### src/rtl/preemph.sv
// preemph: first-order fixed-point pre-emphasis filter between two FWFT FIFOs.
// y[n] = sat((B0*x[n] + B1*x[n-1] + A1*y[n-1]) >>> FRAC_BITS), one sample per three cycles.
module preemph #(
    parameter int unsigned DATA_WIDTH = 32,
    parameter int unsigned FRAC_BITS  = 10,
    parameter int          B0         = 2943,
    parameter int          B1         = -1919,
    parameter int          A1         = 0
) (
    input  logic                  clock,
    input  logic                  reset,
    input  logic [DATA_WIDTH-1:0] in_dout,
    input  logic                  in_empty,
    output logic                  in_rd_en,
    output logic [DATA_WIDTH-1:0] out_din,
    input  logic                  out_full,
    output logic                  out_wr_en
);

    // Accumulator is wide enough that three products of |coef| < 2^15 never wrap.
    localparam int unsigned ACC_W = 2 * DATA_WIDTH + 2;

    localparam logic signed [ACC_W-1:0] B0_W = ACC_W'(B0);
    localparam logic signed [ACC_W-1:0] B1_W = ACC_W'(B1);
    localparam logic signed [ACC_W-1:0] A1_W = ACC_W'(A1);

    // Representable output range, expressed at accumulator width for comparison.
    localparam logic signed [ACC_W-1:0] SAT_MAX =
        {{(ACC_W - DATA_WIDTH + 1){1'b0}}, {(DATA_WIDTH - 1){1'b1}}};
    localparam logic signed [ACC_W-1:0] SAT_MIN =
        {{(ACC_W - DATA_WIDTH + 1){1'b1}}, {(DATA_WIDTH - 1){1'b0}}};

    typedef enum logic [1:0] {
        S_READ  = 2'd0,
        S_CALC  = 2'd1,
        S_WRITE = 2'd2
    } state_e;

    state_e state_q, state_d;

    logic signed [DATA_WIDTH-1:0] x_cur_q,   x_cur_d;
    logic signed [DATA_WIDTH-1:0] x_prev_q,  x_prev_d;
    logic signed [DATA_WIDTH-1:0] y_prev_q,  y_prev_d;
    logic signed [DATA_WIDTH-1:0] out_din_q, out_din_d;

    logic signed [ACC_W-1:0]      acc_c;
    logic signed [ACC_W-1:0]      shifted_c;
    logic signed [DATA_WIDTH-1:0] y_sat_c;

    // Filter datapath: multiply-accumulate, floor shift, clamp to output range.
    always_comb begin
        acc_c = B0_W * ACC_W'(x_cur_q)
              + B1_W * ACC_W'(x_prev_q)
              + A1_W * ACC_W'(y_prev_q);
        shifted_c = acc_c >>> FRAC_BITS;
        if (shifted_c > SAT_MAX) begin
            y_sat_c = DATA_WIDTH'(SAT_MAX);
        end else if (shifted_c < SAT_MIN) begin
            y_sat_c = DATA_WIDTH'(SAT_MIN);
        end else begin
            y_sat_c = DATA_WIDTH'(shifted_c);
        end
    end

    // Next-state, handshake strobes and register updates; reset masks both strobes.
    always_comb begin
        state_d   = state_q;
        x_cur_d   = x_cur_q;
        x_prev_d  = x_prev_q;
        y_prev_d  = y_prev_q;
        out_din_d = out_din_q;
        in_rd_en  = 1'b0;
        out_wr_en = 1'b0;

        case (state_q)
            S_READ: begin
                in_rd_en = !in_empty;
                if (!in_empty) begin
                    x_cur_d = in_dout;
                    state_d = S_CALC;
                end
            end
            S_CALC: begin
                out_din_d = y_sat_c;
                state_d   = S_WRITE;
            end
            S_WRITE: begin
                // History advances only once the sample is actually accepted downstream.
                out_wr_en = !out_full;
                if (!out_full) begin
                    x_prev_d = x_cur_q;
                    y_prev_d = out_din_q;
                    state_d  = S_READ;
                end
            end
            default: begin
                state_d = S_READ;
            end
        endcase

        if (reset) begin
            in_rd_en  = 1'b0;
            out_wr_en = 1'b0;
        end
    end

    // State and datapath registers with synchronous reset.
    always_ff @(posedge clock) begin
        if (reset) begin
            state_q   <= S_READ;
            x_cur_q   <= '0;
            x_prev_q  <= '0;
            y_prev_q  <= '0;
            out_din_q <= '0;
        end else begin
            state_q   <= state_d;
            x_cur_q   <= x_cur_d;
            x_prev_q  <= x_prev_d;
            y_prev_q  <= y_prev_d;
            out_din_q <= out_din_d;
        end
    end

    assign out_din = out_din_q;

endmodule

### config.mk
export PLATFORM = asap7
export DESIGN_NAME = preemph
export DESIGN_NICKNAME = d
export VERILOG_FILES = /design/src/rtl/preemph.sv
export SDC_FILE = /design/constraint.sdc
export NUM_CORES = 1
export LEC_CHECK = 0
export BUFFER_PORTS_ARGS = -buffer_cell BUFx2_ASAP7_75t_R
export CORE_MARGIN = 1
export CORE_UTILIZATION = 26
export CORNER = BC
export DETAILED_ROUTE_END_ITERATION = 6
export PLACE_DENSITY_LB_ADDON = 0.05
export SLEW_MARGIN = 20
export SYNTH_ARGS = -nofsm -noshare
export SYNTH_HDL_FRONTEND = slang
export SYNTH_SLANG_ARGS = --single-unit
### constraint.sdc
# times in ps, capacitances in fF
create_clock -name clock -period 1520 [get_ports clock]
set_clock_uncertainty 10 [all_clocks]
set_input_delay 152 -clock clock [delete_from_list [all_inputs] [get_ports clock]]
set_output_delay 152 -clock clock [all_outputs]
set_load 3 [all_outputs]
* Word level (Yosys, flattened, before mapping)
Index checks and enable logic that the tools add are counted.
Word-level totals: bits in latches 0, register bits after elaboration 98, bits of input ports 36, output and inout port bits 34, memories kept 0, RAM bits 0, word-level logic and storage cells 30, memory bits (read-only) 0
Operators by class: multipliers 2, equal/unequal tests 4, multiplexer cells 9, bitwise logic cells 2, $add $sub $neg 1, order comparisons 2, shift operators 0, reductions and logical operators 6, divide/modulo/power cells 0
Operator list (number):
- $mux 32 | 2
- $add 45x44->46 | 1
- $mul 13x32->45 const A | 1
- $mul 12x32->44 const A | 1
- $gt 36x32->1 const B | 1
- $lt 36x32->1 const B | 1
- $pmux 2 s3 | 1
- $reduce_and 2->1 | 3
- $mux 1 | 4
- $mux 2 | 2
- $ne 2x2->1 const B | 2
- $eq 2x1->1 const B | 1
- $eq 2x2->1 const B | 1
- $logic_not 1->1 | 2
- $logic_not 2->1 | 1
- $not 1->1 | 2

* Depth between registers and ports, before layout
Gate-level depths: netlist of the first run.
depth after elaboration 5, depth in mapped cells 28, gate-level depth less buffers 26

* Worst setup path after synthesis of the first run
No wires, ideal clock.
path kind register to register, start register x_cur_q[24], end register out_din_q[19], in the netlist out_din[19], cell stages (with the launch flop) 26, setup slack 700.0 ps, data required time 1494.7 ps, library setup time 15.3 ps, buffers on the path 2, period minus slack after synthesis 820.0 ps, data arrival time 794.7 ps, path through DFFHQNx1 -> BUFx2 -> INVx1 -> FAx1 -> FAx1 -> OA211x2 -> AO21x1 -> AOI22x1 -> FAx1 -> FAx1 -> INVx1 -> FAx1 -> INVx1 -> FAx1 -> XOR2x2 -> NAND2x1 -> OR3x1 -> OA21x2 -> OA21x2 -> OA31x2 -> OA211x2 -> AO21x1 -> OR2x2 -> OAI21x1 -> BUFx2 -> AO32x2
Between the ends: cells in the longest elaborated chain, start to end 5, elaborated cells between the ends (all ways) 6, those cells by class add/sub: 1; mul: 1; order compare: 2; mux: 2
RTL lines:
- from (decl) | RTL line 41 | logic signed [DATA_WIDTH-1:0] x_cur_q, x_cur_d;
- from (signal assigned) | RTL line 117 | x_cur_q <= x_cur_d;
- $mul 13x32->45 * | RTL line 52 | acc_c = B0_W * ACC_W'(x_cur_q)
- $add 45x44->46 * | RTL line 53 | + B1_W * ACC_W'(x_prev_q)
- $lt 36x32->1 | RTL line 58 | end else if (shifted_c < SAT_MIN) begin
- $mux 32 | RTL line 58
- $mux 32 * | RTL line 56 | if (shifted_c > SAT_MAX) begin
- to (signal assigned) | RTL line 120 | out_din_q <= out_din_d;
- to (decl) | RTL line 44 | logic signed [DATA_WIDTH-1:0] out_din_q, out_din_d;
Mark *: on every way between the ends. The rest lies on a longest branch, timed or not. A chain may end at the register's enable or synchronous reset.

* Worst setup path in the final report of the first run
start register x_cur_q[25], end register out_din_q[30], in the netlist out_din[30]
Same word-level chain as after synthesis.

==> results of run 1 <==
==> state kept, by name, summed over array words and instances (netlist names) <==
name,flops
x_cur_q,32
out_din,32
x_prev_q,32
state_q,2
==> layout make-up <==
cell class | instances | area, um2 | area share, %
multi-input combinational | 1562 | 204 | 75.8
inverter | 447 | 19.6 | 7.28
timing repair buffer | 78 | 5.88 | 2.18
sequential | 98 | 28.6 | 10.6
clock inverter | 6 | 0.846 | 0.314
tap | 293 | 8.54 | 3.17
clock buffer | 9 | 1.57 | 0.585
==> worst max-delay path, cell delays in order, from the launching register on <==
cell and delay (ps):
DFFHQNx1 84, INVx1 72, FAx1 104, FAx1 106, OA211x2 44, AO21x1 19, AOI22x1 18, FAx1 54
FAx1 41, INVx1 17, FAx1 32, INVx1 15, FAx1 93, OR2x2 36, MAJx2 20, OA21x2 19
OA21x2 18, OAI21x1 8, INVx1 12, OR3x1 28, OA211x2 30, AO21x1 20, OR2x2 22, OAI21x1 52
AO32x1 34
==> cells in the mapped netlist (3+ instances only) <==
cell	n
AND3x1	90
AO21x1	107
AOI22x1	13
AO32x1	15
NAND3x1	5
OA211x2	96
FAx1	275
OAI21x1	33
OA21x2	69
AOI21x1	13
BUFx6f	4
AND4x1	5
AOI221x1	7
AO32x2	17
OAI22x1	3
AO22x1	9
XNOR2x2	179
INVx1	446
NAND2x1	141
OR4x1	3
OA31x2	4
NOR2x1	75
OR2x2	52
DFFHQNx1	98
OR3x1	59
OA22x2	5
XOR2x2	122
BUFx2	112
AND2x2	94
MAJx2	54
==> how the worst min path moves through the flow <==
stage	start	end	slack (ps)
floorplan	out_din[12]	out_din[12]	31
global placement	out_din[27]	out_din[27]	33
detailed placement	out_din[27]	out_din[27]	33
CTS	out_din[27]	out_din[27]	33
global route	out_din[27]	out_din[27]	35
finish	out_din[27]	out_din[27]	33
==> per-layer routing <==
layer	vias up	global-route usage, %	share of wire (%)
M1	6360	-	-
M7	-	0	0
M6	0	0	0
M3	643	14.4	45
M2	10800	21.3	49
M5	0	1.00	1.1
M4	51	1.33	4.3
==> kinds of logic after synthesis <==
kind of cell               after synthesis
DFF                                     98
AOI/OAI and AO/OA                      401
adders and majority gates              329
and+or+nand+nor                        530
xor gates and xnor gates               302
buffers and inverters                  564
==> metrics by stage <==
step                utilization [%]  std cells
floorplan                         -       2224
global placement               26.7       2478
detailed placement             26.7       2478
CTS                            26.9       2493
global route                   26.9       2493
finish                         26.9       2493
==> summary.txt, run 1 <==
Detailed routing
  • DR WL M4: around 310 um
  • Detail Route Antenna Nets: 0
  • WL M2: ~3.6 mm
  • DRC Markers: 0
  • DR iter-0 viols: 470
  • WL M3: 3.33 mm
  • Vias/cell: 7.18
  • Per-cell routed wire length: roughly 2.9 um
  • Drt total wl: around 7.3 mm
  • DRT Pass-1 Iters: 3
  • Via count: ~18,000

STA
  • Min Hold Slack: approximately 33 ps
  • Actual slew at the worst max-slew pin: about 220 ps
  • Fin crit period: approximately 1000 ps
  • Final setup TNS: 0 ps
  • Final Cycle Share: between 60% and 70%
  • Fmax: between 900 and 1000 MHz
  • Max-slew violations: 0
  • Max-slew headroom: approximately a third
  • RSZ-0062 raised after global routing: no
  • Final hold violation count: 0
  • Final-report setup violation count: 0
  • Setup ws final: between 400 and 500 ps

Floorplanning
  • Initial Util: 26.1%
  • Rows: between 100 and 150
  • Core Area: 1000 um2
  • Top Ports: 70
  • Die area: between 1000 and 1500 um2
  • Die height: about 34 um
  • Die X: about 34 um

Clocking
  • Post-CTS setup buffers: 0
  • CTS tree: done
  • Root Buffer: BUFx8
  • Post-CTS Resized: 0
  • Clock Tree Buf Depth: 2
  • Cts-stage hold buffer count: 0
  • Num CTS Buffers: 9
  • H-tree Lvls: 3
  • Total clock sinks: 98
  • Skew-Pair Late Insertion Delay: roughly 50 ps
  • Clk pin slew, worst setup/hold paths: about 17 ps

Global routing
  • Largest net degree at the start of global routing: 85
  • First-pass GRT wire length: about 11 mm
  • Number of global-route vias before repair: between 15,000 and 20,000
  • Overall Global Routing Usage: 7.80%
  • GR Overflow Total: 0

Logic synthesis
  • Largest cells by area after synthesis: FAx1 (21%), XNOR2x2 (11%), DFFHQNx1 (11%), XOR2x2 (7.5%), INVx1 (7.5%)
  • Yosys top cell area share: roughly 21%
  • Sequential area share after synthesis: between 10% and 20%
  • Register bit count reported by yosys: 98
  • Main combinational cell family by area after synthesis: adder cells
  • Async set-reset flop share out of synthesis: 0%
  • Adder-Cell Fraction of Synth Area: between 20% and 30%
  • Post-synthesis cell type count: 44
  • Most used DFF post-synth: DFFHQNx1
  • Post-synth top area cell: FAx1
  • XOR/XNOR Fraction of Synth Area: a little under a fifth
  • Yosys warnings: 1
  • Synth Net Count: roughly 2,500
  • Mapped Cells: ~2,200
  • Syn_area_per_cell: 0.117 um2
  • Simple-gate share of the synthesized area: a little under a fifth
  • Post-Syn Area: about 260 um2
  • Compound-Gate Fraction of Synth Area: approximately 17%

Critical path
  • CP required: between 1500 and 2000 ps
  • CP Max Fanout: 25
  • Critical path endpoint: out_din[30]
  • Setup crit end kind: flip-flop
  • WP data arrival: around 1100 ps
  • Reg2Reg Setup Slack: slightly below 500 ps
  • RR Startpoint: x_cur_q[25]
  • Critical Path Source: x_cur_q[25]
  • Setup CP Type: flip-flop to flip-flop
  • Worst-case reg-to-reg path depth: 24
  • Startpoint types: flip-flop
  • R2r endpoint: out_din[30]

Final layout
  • Commonest non-fill, non-tap cell in the layout: INVx1
  • Nets: about 2,500
  • Finished Cell Area: between 200 and 300 um2
  • Synth-to-Final Area Change: 3.07%
  • Diode count: 0
  • Most frequent cells in the layout: INVx1 (445), FAx1 (275), XNOR2x2 (179)
  • Proportion of layout cells with a drive suffix above 1: 36.3%
  • # fillers: 4,749

Worst hold path
  • Type of the most critical hold path: flip-flop to flip-flop
  • Hold Crit Depth: 1

Placement
  • Hpwl dp: 6.03 mm
  • Pre-CTS setup slack: between 400 and 500 ps
  • Placed cell area: between 200 and 300 um2
  • Final RePlAce weighted congestion: between 0.5 and 0.6
  • # port buffers: 69

Status
  • Run status: complete, no violations

Run
  • Max cap viols: 0
Power of run 1 is left out: the tool's default activity adds up to more than one toggle a clock period on the data nets, which glitch-free logic cannot reach.
==> run 2: changes to the inputs <==
Settings changed: ABC_AREA set to 1.
Clock period 1520 ps to 1030 ps, I/O delays scaled along.
==> summary.txt, run 2 <==
STA
  • Final setup TNS: 0 ps (unchanged)
  • Final Cycle Share: 85.9% (+18 points)
  • Max-slew violations: 0 (unchanged)
  • Max-slew headroom: 41.2% (+8.4 points)
  • RSZ-0062 raised after global routing: no
  • Fin crit period: 885 ps (-151 ps)
  • Fmax: 1130 MHz (+17%)
  • Final hold violation count: 0 (unchanged)
  • Actual slew at the worst max-slew pin: 188 ps (-26.9 ps)
  • Final-report setup violation count: 0 (unchanged)

Global routing
  • M2 global-route usage: 21.4% (+0.10 points)
  • Overall Global Routing Usage: 7.51% (-0.29 points)
  • Number of global-route vias before repair: 15,300 (-7.2%)
  • First-pass GRT wire length: 9.74 mm (-9.4%)
  • GR Overflow Total: 0 (unchanged)
  • Routing usage on M4: 1.09% (-0.24 points)
  • Largest net degree at the start of global routing: 66 (-22%)
  • Most Used Layer, Global Route: M2
  • Grt M3 use: 13.2% (-1.2 points)

Clocking
  • Root Buffer: BUFx8
  • Clk pin slew, worst setup/hold paths: 16 ps (about the same)
  • Cts-stage hold buffer count: 0 (unchanged)
  • Num CTS Buffers: 9 (unchanged)
  • Clock Tree Buf Depth: 2 (unchanged)
  • Post-CTS setup buffers: 0 (unchanged)
  • Total clock sinks: 98 (unchanged)
  • CTS tree: done
  • H-tree Lvls: 3 (unchanged)
  • Skew-Pair Late Insertion Delay: 49 ps (-3 ps)
  • Post-CTS Resized: 0 (unchanged)

Logic synthesis
  • Most used DFF post-synth: DFFHQNx1
  • Syn_area_per_cell: 0.117 um2 (-0.59%)
  • Register bit count reported by yosys: 98 (unchanged)
  • Async set-reset flop share out of synthesis: 0% (unchanged)
  • Synth Net Count: 2,414 (-4.8%)
  • Mapped Cells: 2,103 (-5.4%)
  • Yosys top cell area share: 22.9% (+1.4 points)
  • Count leader, synth: INVx1
  • Yosys warnings: 1 (unchanged)
  • Largest cells by area after synthesis: FAx1 (23%), XOR2x2 (15%), DFFHQNx1 (12%), INVx1 (8.1%), AO21x1 (5.8%)
  • Post-synthesis cell type count: 32 (-27%)
  • Top cells by instance count after synthesis: INVx1 (456), FAx1 (275), XOR2x2 (229)
  • Sequential area share after synthesis: 11.6% (+0.70 points)
  • Post-Syn Area: 245 um2 (-6.0%)
  • Post-synth top area cell: FAx1

Detailed routing
  • DR iter-0 viols: 374 (-20%)
  • DRT Pass-1 Iters: 3 (unchanged)
  • DRC Markers: 0 (unchanged)
  • Drt total wl: 6.54 mm (-11%)
  • Detail Route Antenna Nets: 0 (unchanged)
  • Vias/cell: 6.80 (-5.3%)
  • Via count: 16,200 (-9.5%)
  • Per-cell routed wire length: 2.74 um (-6.6%)

Placement
  • # port buffers: 69 (unchanged)
  • Hpwl dp: 5.66 mm (-6.1%)
  • Final RePlAce weighted congestion: 0.581 (+1.2%)

Final layout
  • # fillers: 4,560 (-4.0%)
  • Proportion of layout cells with a drive suffix above 1: 28.8% (-7.5 points)
  • Commonest non-fill, non-tap cell in the layout: INVx1
  • Nets: 2,407 (-4.0%)
  • Synth-to-Final Area Change: 3.87%
  • Most frequent cells in the layout: INVx1 (456), FAx1 (275), XOR2x2 (229)
  • Diode count: 0 (unchanged)

Critical path
  • Setup CP Type: flip-flop to flip-flop
  • CP required: 1057 ps (-493 ps)
  • Reg2Reg Setup Slack: 145 ps (-339 ps)
  • Startpoint types: flip-flop
  • WP data arrival: 912 ps (-155 ps)
  • CP Max Fanout: 16 (-36%)
  • Setup crit end kind: flip-flop

Floorplanning
  • Die area: 1070 um2 (-5.6%)
  • Die X: 32.7 um (-2.9%)
  • Rows: 113 (-3.4%)
  • Die height: 32.7 um (-2.9%)
  • Top Ports: 70 (unchanged)
  • Core Area: 936 um2 (-6.4%)
  • Initial Util: 26.2% (+0.11 points)

Status
  • Run status: complete, no violations

Run
  • Max cap viols: 0 (unchanged)

Worst hold path
  • Type of the most critical hold path: flip-flop to flip-flop
run 2: cell types whose count changed in the layout (fill, tap and decap cells not counted), sizes merged, moves of 20 or more:
cell / before / now
AND3: 90 / 51
AO21: 107 / 162
AO32: 32 / 12
AOI21: 13 / 64
MAJ: 54 / 4
NOR2: 75 / 160
OA21: 69 / 13
OA211: 96 / 70
OR2: 53 / 4
OR3: 60 / 2
XNOR2: 179 / 81
XOR2: 123 / 232
run 2: logic make-up (layout without fill, tap and decap cells):
kind of cell               count (synthesis)  after routing  synth area share [%]
DFF                                       98             98                  11.6
xor gates and xnor gates                 313            313                  20.5
adders and majority gates                279            279                  23.1
AOI/OAI and AO/OA                        379            379                  16.4
and+or+nand+nor                          475            475                  17.1
buffers and inverters                    559            556                  11.4
run 2: final cells by class:
cell class,count,area (um2),share of cell area [%]
multi-input combinational,1446,189,74.1
sequential,98,28.6,11.2
inverter,457,20.0,7.85
tap,283,8.25,3.24
timing repair buffer,84,6.46,2.53
clock buffer,13,2.43,0.955
clock inverter,2,0.190,0.0743
run 2: path summary, 6_finish.rpt:
kind | from | endpoint | depth (start not counted)
worst min register to register | out_din[13] | out_din[13] | 2
worst min-delay path | out_din[13] | out_din[13] | 2
worst max register to register | x_cur_q[23] | out_din[4] | 24
worst max-delay path | x_cur_q[23] | out_din[4] | 24
run 2: through the flow:
step | cells | utilization, % | instance area, um2 | hold WS, ps | setup slack (ps)
after global routing | 2383 | 27.2 | 255 | 38.3 | 82.6
after detailed placement | 2368 | 27.0 | 252 | 35.6 | 131
final | 2383 | 27.2 | 255 | 36.0 | 145
after global placement | 2367 | 26.9 | 252 | 35.6 | 119
after floorplan | 2103 | - | 245 | 34.1 | 312
after CTS | 2383 | 27.2 | 255 | 36.1 | 131
run 2: metal layers:
layer	vias to the layer above	wire, um
M3	568	2830
M5	0	65
M7	-	0
M2	9835	3360
M6	0	0
M4	37	282
M1	5755	-
run 2: critical path, cell delays in order, from the launching register on:
cell and delay, ps:
DFFHQNx1 69, INVx1 57, FAx1 106, FAx1 95
AOI22x1 32, FAx1 54, FAx1 43, INVx1 18
FAx1 31, INVx1 15, FAx1 51, XOR2x2 34
AO21x1 20, AO21x1 20, AO21x1 20, NOR2x1 12
INVx1 9, AOI21x1 14, OAI21x1 10, AOI21x1 10
NAND2x1 9, OAI21x1 54, BUFx3 41, NAND2x1 14
AOI21x1 10
Power of run 2 is left out for the same reason.
